===== src/rtl/rf_arb_pkg.sv =====
// Shared types and defaults for the register-file writeback arbiter and its helpers.
package rf_arb_pkg;

    localparam int XLEN_DEF       = 32;
    localparam int REG_ADDR_W_DEF = 5;

    localparam logic [4:0] REG_ZERO = 5'd0;

    typedef struct packed {
        logic        valid;
        logic [4:0]  rd;
        logic [31:0] wd;
    } wb_req_t;

endpackage


===== src/rtl/rr_pick.sv =====
// Combinational round-robin picker: first set request at or after i_ptr (wrapping) wins.
// Zero latency; no backpressure of its own, the caller decides whether to honour the grant.
module rr_pick #(
    parameter int N  = 3,
    parameter int IW = (N > 1) ? $clog2(N) : 1
) (
    input  logic [N-1:0]  i_req,
    input  logic [IW-1:0] i_ptr,
    output logic [N-1:0]  o_gnt,
    output logic [IW-1:0] o_idx,
    output logic          o_any
);

    always_comb begin
        int w_k;
        o_gnt = '0;
        o_idx = '0;
        o_any = 1'b0;
        w_k   = 0;
        for (int i = 0; i < N; i++) begin
            w_k = int'(i_ptr) + i;
            if (w_k >= N) begin
                w_k = w_k - N;
            end
            if (!o_any && i_req[IW'(w_k)]) begin
                o_any             = 1'b1;
                o_gnt[IW'(w_k)]   = 1'b1;
                o_idx             = IW'(w_k);
            end
        end
    end

endmodule


===== src/rtl/rf_wb_arbiter.sv =====
// Round-robin share of the register-file write port; grant in cycle N writes in N+1, stall/flush/reset withhold ready.
// Optional same-cycle forwarding of the write in flight under RF_WB_BYPASS_EN.
module rf_wb_arbiter
    import rf_arb_pkg::*;
#(
    parameter int NUM_SRC    = 3,
    parameter int XLEN       = XLEN_DEF,
    parameter int REG_ADDR_W = REG_ADDR_W_DEF
) (
    input  logic                          clk_i,
    input  logic                          reset_i,
    input  logic                          stall_i,
    input  logic                          flush_i,
    input  logic [NUM_SRC-1:0]            req_valid_i,
    input  logic [NUM_SRC*REG_ADDR_W-1:0] req_rd_i,
    input  logic [NUM_SRC*XLEN-1:0]       req_wd_i,
    output logic [NUM_SRC-1:0]            req_ready_o,
    output logic                          regwrite_o,
    output logic [REG_ADDR_W-1:0]         rd_o,
    output logic [XLEN-1:0]               wd_o,
    output logic [$clog2(NUM_SRC)-1:0]    grant_id_o
`ifdef RF_WB_BYPASS_EN
    ,
    input  logic [REG_ADDR_W-1:0]         rs1_i,
    input  logic [REG_ADDR_W-1:0]         rs2_i,
    output logic                          fwd_a_hit_o,
    output logic                          fwd_b_hit_o,
    output logic [XLEN-1:0]               fwd_a_o,
    output logic [XLEN-1:0]               fwd_b_o
`endif
);

    localparam int GW = $clog2(NUM_SRC);

    logic [NUM_SRC-1:0]    w_gnt;
    logic [GW-1:0]         w_idx;
    logic                  w_any;
    logic                  w_block;
    logic                  w_hs;
    logic [REG_ADDR_W-1:0] w_sel_rd;
    logic [XLEN-1:0]       w_sel_wd;
    logic [GW-1:0]         w_ptr_nxt;

    logic                  r_regwrite;
    logic [REG_ADDR_W-1:0] r_rd;
    logic [XLEN-1:0]       r_wd;
    logic [GW-1:0]         r_gid;
    logic [GW-1:0]         r_ptr;

    rr_pick #(
        .N  (NUM_SRC),
        .IW (GW)
    ) u_pick (
        .i_req (req_valid_i),
        .i_ptr (r_ptr),
        .o_gnt (w_gnt),
        .o_idx (w_idx),
        .o_any (w_any)
    );

    // Reset is included so no source sees ready while the arbiter is being cleared.
    assign w_block     = stall_i | flush_i | reset_i;
    assign req_ready_o = (w_any && !w_block) ? w_gnt : '0;
    assign w_hs        = |(req_valid_i & req_ready_o);
    assign w_ptr_nxt   = (w_idx == GW'(NUM_SRC - 1)) ? '0 : w_idx + 1'b1;

    always_comb begin
        w_sel_rd = '0;
        w_sel_wd = '0;
        for (int k = 0; k < NUM_SRC; k++) begin
            if (w_gnt[k]) begin
                w_sel_rd = req_rd_i[k*REG_ADDR_W +: REG_ADDR_W];
                w_sel_wd = req_wd_i[k*XLEN +: XLEN];
            end
        end
    end

    // x0 requests complete the handshake and move the pointer but never raise regwrite.
    always_ff @(posedge clk_i or posedge reset_i) begin
        if (reset_i) begin
            r_regwrite <= 1'b0;
            r_rd       <= '0;
            r_wd       <= '0;
            r_gid      <= '0;
            r_ptr      <= '0;
        end else begin
            r_regwrite <= w_hs && !flush_i && (w_sel_rd != REG_ADDR_W'(REG_ZERO));
            if (w_hs) begin
                r_rd  <= w_sel_rd;
                r_wd  <= w_sel_wd;
                r_gid <= w_idx;
                r_ptr <= w_ptr_nxt;
            end
        end
    end

    assign regwrite_o = r_regwrite;
    assign rd_o       = r_rd;
    assign wd_o       = r_wd;
    assign grant_id_o = r_gid;

`ifdef RF_WB_BYPASS_EN
    assign fwd_a_hit_o = r_regwrite && (r_rd == rs1_i) && (rs1_i != REG_ADDR_W'(REG_ZERO));
    assign fwd_b_hit_o = r_regwrite && (r_rd == rs2_i) && (rs2_i != REG_ADDR_W'(REG_ZERO));
    assign fwd_a_o     = fwd_a_hit_o ? r_wd : '0;
    assign fwd_b_o     = fwd_b_hit_o ? r_wd : '0;
`endif

endmodule

===== config.mk =====
export PLATFORM = asap7
export DESIGN_NAME = rf_wb_arbiter
export DESIGN_NICKNAME = d
export VERILOG_FILES = /design/src/rtl/rf_arb_pkg.sv /design/src/rtl/rr_pick.sv /design/src/rtl/rf_wb_arbiter.sv
export SDC_FILE = /design/constraint.sdc
export NUM_CORES = 1
export LEC_CHECK = 0
export BUFFER_PORTS_ARGS = -buffer_cell BUFx2_ASAP7_75t_R
export CAP_MARGIN = 40
export CORE_MARGIN = 1
export CORE_UTILIZATION = 38
export CORNER = BC
export DETAILED_ROUTE_END_ITERATION = 16
export PLACE_DENSITY = 0.67
export SLEW_MARGIN = 20
export SYNTH_ARGS = -nofsm -noshare
export SYNTH_HDL_FRONTEND = slang
export SYNTH_SLANG_ARGS = --single-unit

===== constraint.sdc =====
# times in ps, capacitances in fF
create_clock -name clk_i -period 510 [get_ports clk_i]
set_clock_uncertainty 20 [all_clocks]
set_input_delay 102 -clock clk_i [delete_from_list [all_inputs] [get_ports clk_i]]
set_output_delay 102 -clock clk_i [all_outputs]
set_load 1 [all_outputs]

## Word-level counts from Yosys, hierarchy flattened

Cells that the tools add are included.

- Reduce and logical (&&, ||, !) cells: 14
- Multiplexer cells: 35
- Multiply operators: 0
- Shift-type cells: 0
- Div/mod/pow operators: 0
- Magnitude comparators: 9
- Add/subtract/negate cells: 6
- Equal/unequal tests: 1
- Bitwise gates (word level): 5

Operators with widths:

| operator | count |
|---|---|
| $mux W32 | 3 |
| $mux W5 | 3 |
| $mux W2 | 7 |
| $lt A2 B4 Y1 const B | 3 |
| $mux W1 | 12 |
| $mux W3 | 4 |
| $logic_and A1 B1 Y1 | 8 |
| $bmux W1 S2 | 3 |
| $demux W1 S2 | 3 |
| $ge A2 B1 Y1 const B | 3 |
| $ge A3 B2 Y1 const B | 2 |
| $or A3 B3 Y3 | 2 |
| $reduce_bool A5 Y1 | 1 |
| $logic_not A1 Y1 | 4 |
| $sub A2 B1 Y2 const B | 2 |
| $add A2 B1 Y3 const B | 1 |
| $add A2 B2 Y3 const B | 1 |
| $and A3 B3 Y3 | 1 |
| $reduce_or A3 Y1 | 1 |
| $add A2 B1 Y2 const B | 1 |
| $eq A2 B2 Y1 const B | 1 |
| $ge A2 B2 Y1 const B | 1 |
| $or A1 B1 Y1 | 2 |
| $sub A2 B2 Y2 const B | 1 |

- RAM bits: 0
- Word-level logic and storage cells: 75
- Bits in read-only memories: 0
- Memories kept: 0
- Latch bits: 0
- Output and inout bits: 43
- Bits of input ports: 118
- Register bits after elaboration: 42

## Longest topological paths before layout

Gate-level depths: netlist (run 1).

- Word-level depth: 18
- Gate-level depth with buffers: 7
- Gate-level depth less buffers: 5

## Hierarchy

From an unflattened synthesis (run 1), not the netlist that was laid out.

- Cells, all modules: 407
- Area, all modules: 47.195 µm²

By module, submodules not included:

| module | sequential area each (µm²) | area each (µm²) | cells an instance | instances |
|---|---|---|---|---|
| rf_wb_arbiter | 15.921 | 45.796 | 391 | 1 |
| rr_pick | 0.000 | 1.400 | 16 | 1 |

## Least setup slack after synthesis (run 1)

OpenSTA, ideal clock, no wires.

- Path type: input -> output
- Start point: input req_valid_i[2]
- End point: output req_ready_o[0]
- Cell stages on the path: 4
- Required time: 388.0 ps
- Buffers on the path: 1
- Setup slack: 209.2 ps
- Arrival time: 178.8 ps
- Path through: OA21x2 AOI211x1 BUFx6f AND2x4

- Cells in the longest elaborated chain, start to end: 12
- Elaborated cells between the ends (all ways): 23
- Those cells by class: mux (16); bitwise (2); reduce/logical (5)

RTL lines:

| item | line | source |
|---|---|---|
| from (decl) | rf_wb_arbiter.sv:14 | `input logic [NUM_SRC-1:0] req_valid_i,` |
| $bmux W1 S2 | rr_pick.sv:25 | `if (!o_any && i_req[IW'(w_k)]) begin` |
| $mux W1 (implied by the code) (2 in a row) | rr_pick.sv:25 |  |
| $mux W1 | rr_pick.sv:25 |  |
| $logic_not A1 Y1 | rr_pick.sv:25 |  |
| $logic_and A1 B1 Y1 | rr_pick.sv:25 |  |
| $mux W1 | rr_pick.sv:25 |  |
| $logic_not A1 Y1 | rr_pick.sv:25 |  |
| $logic_and A1 B1 Y1 | rr_pick.sv:25 |  |
| $mux W1 | rr_pick.sv:25 |  |
| $logic_and A1 B1 Y1 | rf_wb_arbiter.sv:63 | `assign req_ready_o = (w_any && !w_block) ? w_gnt : '0;` |
| $mux W3 (*) | rf_wb_arbiter.sv:63 |  |
| to (decl) | rf_wb_arbiter.sv:17 | `output logic [NUM_SRC-1:0] req_ready_o,` |

Mark *: on every way between the ends. The rest lies on a longest branch, timed or not. The select of a mux whose other input is x is not followed.

## Worst setup path after layout (run 1)

- Start point: input req_valid_i[1]
- End point: register r_wd[6] (netlist: wd_o[6])

- Cells in the longest elaborated chain, start to end: 14
- Elaborated cells between the ends (all ways): 28
- Those cells by class: mux (19); bitwise (3); reduce/logical (6)

RTL lines:

| item | line | source |
|---|---|---|
| $bmux W1 S2 | rr_pick.sv:25 |  |
| $mux W1 (implied by the code) (2 in a row) | rr_pick.sv:25 |  |
| $mux W1 | rr_pick.sv:25 |  |
| $logic_not A1 Y1 | rr_pick.sv:25 |  |
| $logic_and A1 B1 Y1 | rr_pick.sv:25 |  |
| $mux W1 | rr_pick.sv:25 |  |
| $logic_not A1 Y1 | rr_pick.sv:25 |  |
| $logic_and A1 B1 Y1 | rr_pick.sv:25 |  |
| $mux W1 | rr_pick.sv:25 |  |
| $logic_and A1 B1 Y1 | rf_wb_arbiter.sv:63 |  |
| $mux W3 | rf_wb_arbiter.sv:63 |  |
| $and A3 B3 Y3 | rf_wb_arbiter.sv:64 | `assign w_hs = \|(req_valid_i & req_ready_o);` |
| $reduce_or A3 Y1 | rf_wb_arbiter.sv:64 |  |
| to (signal assigned) | rf_wb_arbiter.sv:90 | `r_wd <= w_sel_wd;` |
| to (decl) | rf_wb_arbiter.sv:46 | `logic [XLEN-1:0] r_wd;` |

Several ways; a longest one is shown, not always the timed one. The select of a mux whose other input is x is not followed.
A chain may end at the register's enable or synchronous reset.

==> metrics.txt, run 1 <==
result of the run completed; number of max-capacitance violations reported 0; worst-margin pin slew 136 ps; total gr overflow 0; GRT Util Overall approximately 7%; unrepaired setup endpoints after global routing no; hold buffer count at CTS 0; type of the worst setup path input port to flop; clock insertion delay at the later pin of the skew report 38 ps; CTS Buffer Depth 2; sequential area share after synthesis 42.1%; delay of the slowest critical-path stage 69 ps; DP Worst Slack 137 ps; Top-Level Pins 161; floorplan row count 36; layout filler cell count 550; via density per instance 6.10; estimated wirelength of the detail-placed design 603 um; routed wire length 788 um; count of different cell masters after synthesis 26; Via Count 2842; share of synthesized registers carrying an async set or reset 100%; endpoint arrival time on the critical path 327 ps; M3 layer wire length in the routed design 368 um; global-route wire length before repair 1280 um; leakage power 22.2 nW; type of destination of the critical path flop; maximum number of pins on one net before global-route repair 40; number of buffers and inverters on the critical path 3; detailed router's first-iteration violation count 43; Avg Inst Size Synth 0.152 sq um; total of buffers placed on input and output ports between 100 and 150; most used cells in the layout excluding fill and tap cells BUFx2, INVx1, DFFASRHQNx1, TIEHIx1, OA21x2; vertical die dimension ~12 um; classification of the worst-slack hold path flop to flop; cell count after synthesis 242; TritonCTS sink count 41; Total Nets Final 513; post-synthesis cell area 36.9 sq um; number of hold-slack violations in the final timing report 0; power per standard cell area 13200 mW/mm^2; CTS Root Cell BUFx2; number of global-route vias before repair 3007; detail-routed net length per standard cell 1.69 um; routability congestion estimate 0.503; Crit Path Max Fanout 38; FF+latch area 15.5 sq um; final worst setup slack 189 ps; Worst path slowest cell NOR2x2; critical path, cell by cell BUFx2 > INVx1 > AO21x2 > NOR2x2 > BUFx16f > AOI21x1; final setup violation count 0; most common cell after layout, fill and taps aside BUFx2; M4 Routed Length 78 um; IR Drop Worst-Case VDD roughly 2.6 mV; wire length on M2 275 um; Setup Total Neg Slack 0 ps; family of cells with the greatest summed delay on the critical path simple AND/OR/NAND/NOR gates; core region area 95.0 sq um; fin. max-slew vios 0; number of DRC violations after detailed routing 0; initial core utilization 38.8%; width of the die 11.9 um; die area ~140 sq um; warning count from the yosys run 1; final critical path time including I/O delays and setup 321 ps; area used by multi-input combinational logic between 15 and 20 sq um; TritonCTS clock tree done; H-tree levels 2; Max-slew headroom 57.6%; Area growth, synth to finish 30.4%; CP required 515 ps; remaining antenna violation count after routing 0; share of layout cells above drive strength 1 45.9%; number of synthesized register bits 41; # resized after CTS 0; clock edge transition at the registers on the reported setup and hold paths 24 ps; maximum achievable frequency 3110 MHz; count of antenna diodes in the layout 0; final worst-path cycle share 63.0%; launching element type of the critical path input port; most used flip-flop cell after synthesis DFFASRHQNx1; number of optimization iterations in the first detailed-route pass 2; number of buffers inserted during clock tree synthesis 5; number of buffers inserted by post-CTS setup repair 0
[cells in the mapped netlist (2+ instances only)]
| library cell | n | area share (%) |
|---|---|---|
| AOI22x1 | 37 | 15 |
| BUFx2 | 3 | 0.59 |
| INVx1 | 45 | 5.3 |
| DFFASRHQNx1 | 41 | 42 |
| AO21x2 | 2 | 0.55 |
| AOI21x1 | 37 | 12 |
| AND3x1 | 2 | 0.47 |
| OA21x2 | 39 | 11 |
| BUFx3 | 9 | 2.1 |
| AND2x2 | 2 | 0.47 |
| BUFx6f | 2 | 0.79 |
| OR5x1 | 2 | 0.63 |
| BUFx12f | 8 | 5.7 |
[final cells by class]
cell class | count | share of cell area (%)
repair buffers | 128 | 21.1
clock buffers | 6 | 1.24
inverters | 46 | 4.28
flip-flops and latches | 41 | 32.3
tie cells | 42 | 3.82
well taps | 72 | 4.37
multi-input cells | 131 | 32.9
[worst register-to-register path: cells and delay by family (launching register included)]
kind / cells / stage delay (ps)
AND/OR/NAND/NOR: 2 / 87
flip-flops: 1 / 53
buffers and inverters: 2 / 56
AO/OA/AOI/OAI: 2 / 71
[stage by stage]
step | area, sq um | utilization [%] | power (mW) | hold WS, ps | cells
2_1_floorplan | 38.6 | - | 0.508 | 18.7 | 282
3_3_place_gp | 46.4 | 48.8 | 0.567 | 20.7 | 456
3_5_place_dp | 47.2 | 49.6 | 0.576 | 20.3 | 459
4_1_cts | 47.8 | 50.3 | 0.638 | 20.6 | 465
5_1_grt | 48.1 | 50.6 | 0.660 | 23.1 | 466
6_report | 48.1 | 50.6 | 0.633 | 20.4 | 466
[routing by layer]
layer,up-vias,GRT usage (%),part of all wire (%)
M3,162,14.5,47
M7,-,0,0
M1,1087,-,-
M5,0,2.95,8.4
M2,1515,14.0,35
M4,78,2.94,9.9
M6,0,0,0
[final timing paths]
path | startpoint | endpoint | slack, ps | cells past startpoint
max reg2reg | r_ptr[0] | wd_o[6] | 211 | 6
min in group asynchronous | reset_i | grant_id_o[1] | 55 | 2
min | grant_id_o[1] | grant_id_o[1] | 20 | 1
max in group asynchronous | reset_i | wd_o[1] | 363 | 3
min reg2reg | grant_id_o[1] | grant_id_o[1] | 20 | 1
max | req_valid_i[1] | wd_o[6] | 189 | 6
[sequential cells by signal (all words and copies together) (netlist names)]
signal / flops
wd_o: 32
rd_o: 5
grant_id_o: 2
r_ptr: 1
regwrite_o: 1
[cell families after synthesis]
group | after synthesis | share of synthesized area (%)
and+or+nand+nor | 11 | 3.24
other | 2 | 0.237
AOI/OAI and AO/OA | 120 | 39.6
buffers and inverters | 68 | 14.8
DFF | 41 | 42.1
[where the power goes]
group	internal [mW]	switching, mW
sequential	0.200	0.0340
clock	0.0266	0.0369
combinational	0.169	0.167
total	0.395	0.238
No activity file was read; power rests on OpenSTA's default activity.
==> run 2: changes to the inputs <==
==> constraint.sdc (replaced) <==
# times in ps, capacitances in fF
create_clock -name clk_i -period 320 [get_ports clk_i]
set_clock_uncertainty 20 [all_clocks]
set_input_delay 64 -clock clk_i [delete_from_list [all_inputs] [get_ports clk_i]]
set_output_delay 64 -clock clk_i [all_outputs]
set_load 1 [all_outputs]
==> run 2 against run 1 <==
Against the previous run: non-clock buffer count rose by 3; highest routed layer unchanged; clock-buffer cell count increased by 2; hold slack got worse by 6.2 ps; sequential power increased by 59%; largest cell class unchanged; sequential share of layout area is essentially flat; die area is the same.
==> metrics.txt, run 2 (same netlist as run 1, synthesis figures left out) <==
result of the run completed; initial core utilization 38.8%; maximum number of pins on one net before global-route repair 42; FF+latch area 15.5 sq um; power per standard cell area 21500 mW/mm^2; global-route wire length before repair 1310 um; fin. max-slew vios 0; Max-slew headroom 70.8%; unrepaired setup endpoints after global routing no; type of destination of the critical path output pin; vertical die dimension approximately 12 um; routability congestion estimate between 0.5 and 0.6; TritonCTS sink count 41; final core utilization between 50% and 60%; leakage power 22.1 nW; launching element type of the critical path flop; IR Drop Worst-Case VDD around 4.9 mV; CP required 236 ps; classification of the worst-slack hold path input port to flop; maximum achievable frequency 3580 MHz; number of buffers inserted during clock tree synthesis 5; final worst setup slack 41.1 ps; remaining antenna violation count after routing 0; number of global-route vias before repair 3020; width of the die between 10 and 15 um; Setup Total Neg Slack 0 ps; core region area 95.0 sq um; via density per instance around 6.1; CTS Root Cell BUFx2; estimated wirelength of the detail-placed design ~600 um; number of hold-slack violations in the final timing report 0; endpoint arrival time on the critical path between 150 and 200 ps; routed wire length 802 um; # resized after CTS 0; final worst-path cycle share 87.2%; Top-Level Pins 161; final setup violation count 0; detailed router's first-iteration violation count 73; worst-margin pin slew 93.6 ps; clock edge transition at the registers on the reported setup and hold paths approximately 28 ps; Crit Path Max Fanout 5; count of antenna diodes in the layout 0; H-tree levels 2; share of layout cells above drive strength 1 46.6%; total gr overflow 0; most used cells in the layout excluding fill and tap cells BUFx2, INVx1, DFFASRHQNx1, TIEHIx1, OA21x2; TritonCTS clock tree done; flip-flop count of the largest register, all copies and words added 32; number of optimization iterations in the first detailed-route pass 3; CTS Buffer Depth 2; GRT Util Overall 7.15%; hold buffer count at CTS 0; DP Worst Slack roughly 77 ps; number of buffers inserted by post-CTS setup repair 0; die area 140 sq um; area used by multi-input combinational logic 15.8 sq um; number of DRC violations after detailed routing 0; Area growth, synth to finish 30.4%; most common cell after layout, fill and taps aside BUFx2; Via Count 2885; clock insertion delay at the later pin of the skew report 39 ps; detail-routed net length per standard cell 1.70 um; total of buffers placed on input and output ports 122; worst hold slack across all endpoints 14.1 ps; layout filler cell count 510; final critical path time including I/O delays and setup ~280 ps; type of the worst setup path flop to output pin; number of max-capacitance violations reported 0; Total Nets Final 516; floorplan row count 36
==> run 2: cell count changes in the layout (fill, tap and decap cells not counted) <==
cell,before,now
BUFx16f,2,0
BUFx6f,0,3
BUFx10,1,0
BUFx3,2,6
BUFx2,127,128
==> run 2: area by class of cell <==
class	count	area share (%)
multi-input cells	131	32.9
tie cells	42	3.82
flip-flops and latches	41	32.3
repair buffers	131	20.5
inverters	46	4.27
well taps	72	4.36
clock buffers	8	1.88
==> run 2: metrics by stage <==
stage / cells / instance area, sq um / total power [mW]
global placement: 463 / 47.2 / 0.907
global route: 471 / 48.1 / 1.07
detailed placement: 463 / 47.2 / 0.913
floorplan: 282 / 38.6 / 0.810
finish: 471 / 48.1 / 1.03
CTS: 471 / 48.1 / 1.04
==> run 2: worst paths after layout <==
check / start / endpoint / slack [ps] / cells past startpoint
worst max-delay path: grant_id_o[0] / req_ready_o[1] / 41 / 6
worst min-delay path: req_wd_i[2] / wd_o[2] / 14 / 3
worst max register to register: grant_id_o[0] / regwrite_o / 88 / 6
worst min register to register: grant_id_o[1] / grant_id_o[1] / 20 / 1
max in group asynchronous: reset_i / wd_o[7] / 225 / 3
min in group asynchronous: reset_i / grant_id_o[0] / 31 / 3
==> run 2: metal layers <==
layer / routed length [um] / up-vias / track usage (%)
M1: - / 1095 / -
M2: 269 / 1530 / 14.5
M3: 373 / 182 / 14.8
M4: 90 / 78 / 2.79
M5: 69 / 0 / 2.95
M6: 0 / 0 / 0
M7: 0 / - / 0
==> run 2: where the power goes <==
part	leakage, nW	switching (mW)	total, mW	internal, mW
Sequential	4.93	0.0547	0.373	0.318
Combinational	16.5	0.266	0.528	0.262
Clock	0.718	0.0633	0.131	0.0674
Total	22.1	0.384	1.03	0.648
==> run 2: worst max-delay path: stages, from the launching register on <==
cell,delay [ps]
DFFASRHQNx1,62
INVx4,12
AO21x1,15
AOI221x1,24
NAND2x2,20
INVx1,7
BUFx2,14
==> run 3: changes to the inputs <==
--- a/config.mk
+++ b/config.mk
@@ -7,11 +7,14 @@
 export LEC_CHECK = 0
 export BUFFER_PORTS_ARGS = -buffer_cell BUFx2_ASAP7_75t_R
 export CAP_MARGIN = 40
+export CELL_PAD_IN_SITES_DETAIL_PLACEMENT = 1
+export CELL_PAD_IN_SITES_GLOBAL_PLACEMENT = 2
 export CORE_MARGIN = 1
-export CORE_UTILIZATION = 38
+export CORE_UTILIZATION = 28
 export CORNER = BC
 export DETAILED_ROUTE_END_ITERATION = 16
-export PLACE_DENSITY = 0.67
+export PLACE_DENSITY = 0.79
+export SKIP_LAST_GASP = 1
 export SLEW_MARGIN = 20
 export SYNTH_ARGS = -nofsm -noshare
 export SYNTH_HDL_FRONTEND = slang
==> run 3 against run 2 <==
Against the previous run: via count is 0.83% higher; register-to-register slack hardly changed; first-iteration DRC count decreased by 82%; sequential power barely moved; global-route usage down 0.99 points; setup slack got worse by 0.90 ps; clock power rose by 11%; die area rose by 29%; total power grew 1.7%; utilization decreased by 13 points; highest routed layer unchanged.
==> metrics.txt, run 3 (same netlist as run 1, synthesis figures left out) <==
result of the run completed; total gr overflow 0; Worst path slowest cell DFFASRHQNx1; IR Drop Worst-Case VDD 5.05 mV; detail-routed net length per standard cell 1.85 um; most common cell after layout, fill and taps aside BUFx2; GRT Util Overall roughly 6.2%; launching element type of the critical path flop; endpoint of the most critical setup path req_ready_o[1]; number of max-capacitance violations reported 0; count of antenna diodes in the layout 0; number of optimization iterations in the first detailed-route pass 2; global-route wire length before repair 1410 um; number of buffers inserted during clock tree synthesis 5; classification of the worst-slack hold path input port to flop; final setup violation count 0; Reg2Reg Setup Slack 89 ps; routability congestion estimate 0.529; total of buffers placed on input and output ports 122; routed wire length 891 um; Top-Level Pins 161; number of buffers inserted by post-CTS setup repair 0; share of layout cells above drive strength 1 46.5%; Max-slew headroom between 70% and 80%; number of hold-slack violations in the final timing report 0; critical path, cell by cell INVx4 > AO21x1 > AOI221x1 > NAND2x2 > INVx1 > BUFx2; endpoint arrival time on the critical path 196 ps; power per standard cell area 21600 mW/mm^2; type of the worst setup path flop to output pin; P_sw 0.385 mW; internal portion of total power 0.665 mW; Via Count approximately 2900; Reg-to-Reg End regwrite_o; launching element of the worst setup path grant_id_o[0]; instance count after placement with tap cells included 474; family of cells with the greatest summed delay on the critical path flip-flops; via density per instance 6.04; startpoint of the lowest-slack register-to-register path grant_id_o[0]; final critical path time including I/O delays and setup around 280 ps; most used cells in the layout excluding fill and tap cells BUFx2, INVx1, DFFASRHQNx1, TIEHIx1, OA21x2; clock insertion delay at the later pin of the skew report 42 ps; TritonCTS clock tree done; final worst-path cycle share 87.5%; width of the die between 10 and 15 um; final core utilization 37.4%; TritonCTS sink count 41; fin. max-slew vios 0; clock edge transition at the registers on the reported setup and hold paths 19 ps; initial core utilization 28.4%; H-tree levels 2; number of buffers and inverters on the critical path 3; vertical die dimension 13.5 um; CTS Root Cell BUFx4; delay of the slowest critical-path stage 59 ps; flip-flop count of the largest register, all copies and words added 32; Total Nets Final 515; floorplan row count 42; core region area about 130 sq um; die area 182 sq um; maximum achievable frequency 3570 MHz; FF-to-FF path depth 6; type of destination of the critical path output pin; number of DRC violations after detailed routing 0; switching share of power 36.7%; number of global-route vias before repair between 3000 and 4000; unrepaired setup endpoints after global routing no; sequential share of power 35.6%; Area growth, synth to finish 31.7%; combinational share of power 50.5%; maximum number of pins on one net before global-route repair 42; count of non-filler cells in the finished layout a little under 500; remaining antenna violation count after routing 0; CTS Buffer Depth 2; estimated wirelength of the detail-placed design between 600 and 700 um; critical path depth in cells 6; clock power share 13.9%; leakage power 22.3 nW; Crit Path Max Fanout 5; Setup Total Neg Slack 0 ps; CP required ~240 ps; detailed router's first-iteration violation count 13; hold buffer count at CTS 0; # resized after CTS 0; worst-margin pin slew 93.8 ps
==> run 3: cell types whose count changed in the layout (fill, tap and decap cells not counted) <==
cell / previous run / this run
BUFx2: 128 / 123
BUFx6f: 3 / 4
BUFx4: 0 / 5
BUFx3: 6 / 4
==> run 3: metal layers <==
layer | global-route usage (%) | wire length (um)
M7 | 0 | 0
M6 | 0 | 0
M4 | 2.56 | 73
M5 | 3.09 | 69
M2 | 12.2 | 331
M3 | 12.4 | 416
==> run 3: cell type report <==
type,instances,area [sq um]
Clock buffer,8,1.05
Fill cell,823,81.3
Inverter,46,2.06
Multi-Input combinational cell,131,15.8
Sequential cell,41,15.5
Tap cell,84,2.45
Tie cell,42,1.84
Timing Repair Buffer,130,9.83
==> run 3: how the worst min path moves through the flow <==
stage / cells after the start / to / slack [ps] / from
after global routing: 3 / wd_o[15] / 10 / req_wd_i[15]
after detailed placement: 1 / grant_id_o[1] / 21 / grant_id_o[1]
after floorplan: 1 / grant_id_o[1] / 19 / grant_id_o[1]
after CTS: 3 / wd_o[16] / 11 / req_wd_i[16]
final: 3 / wd_o[15] / 12 / req_wd_i[15]
after global placement: 1 / grant_id_o[1] / 21 / grant_id_o[1]
==> run 3: power by group through the flow <==
stage          logic (mW)  registers, mW  clock network [mW]
2_1_floorplan       0.436          0.373                   0
3_3_place_gp        0.532          0.379                   0
3_5_place_dp        0.536          0.381                   0
4_1_cts             0.538          0.375               0.151
5_1_grt             0.563          0.380               0.155
6_report            0.530          0.374               0.145
==> run 3: worst register-to-register path, stage by stage (launching register included) <==
cell and delay [ps]:
DFFASRHQNx1 58, INVx4 11, AO21x1 18, AOI221x1 22
BUFx6f 33, AO22x1 40, AND2x2 15
==> run 3: stage by stage <==
| stage | cell area (sq um) | worst slack (ps) | hold WS, ps | power, mW |
|---|---|---|---|---|
| after floorplan | 38.6 | 93.3 | 18.7 | 0.810 |
| after CTS | 48.6 | 37.3 | 11.1 | 1.06 |
| after detailed placement | 47.5 | 75.9 | 20.7 | 0.917 |
| after global placement | 47.5 | 77.7 | 20.7 | 0.911 |
| after global routing | 48.6 | 29.4 | 9.74 | 1.10 |
| final | 48.6 | 40.2 | 12.2 | 1.05 |
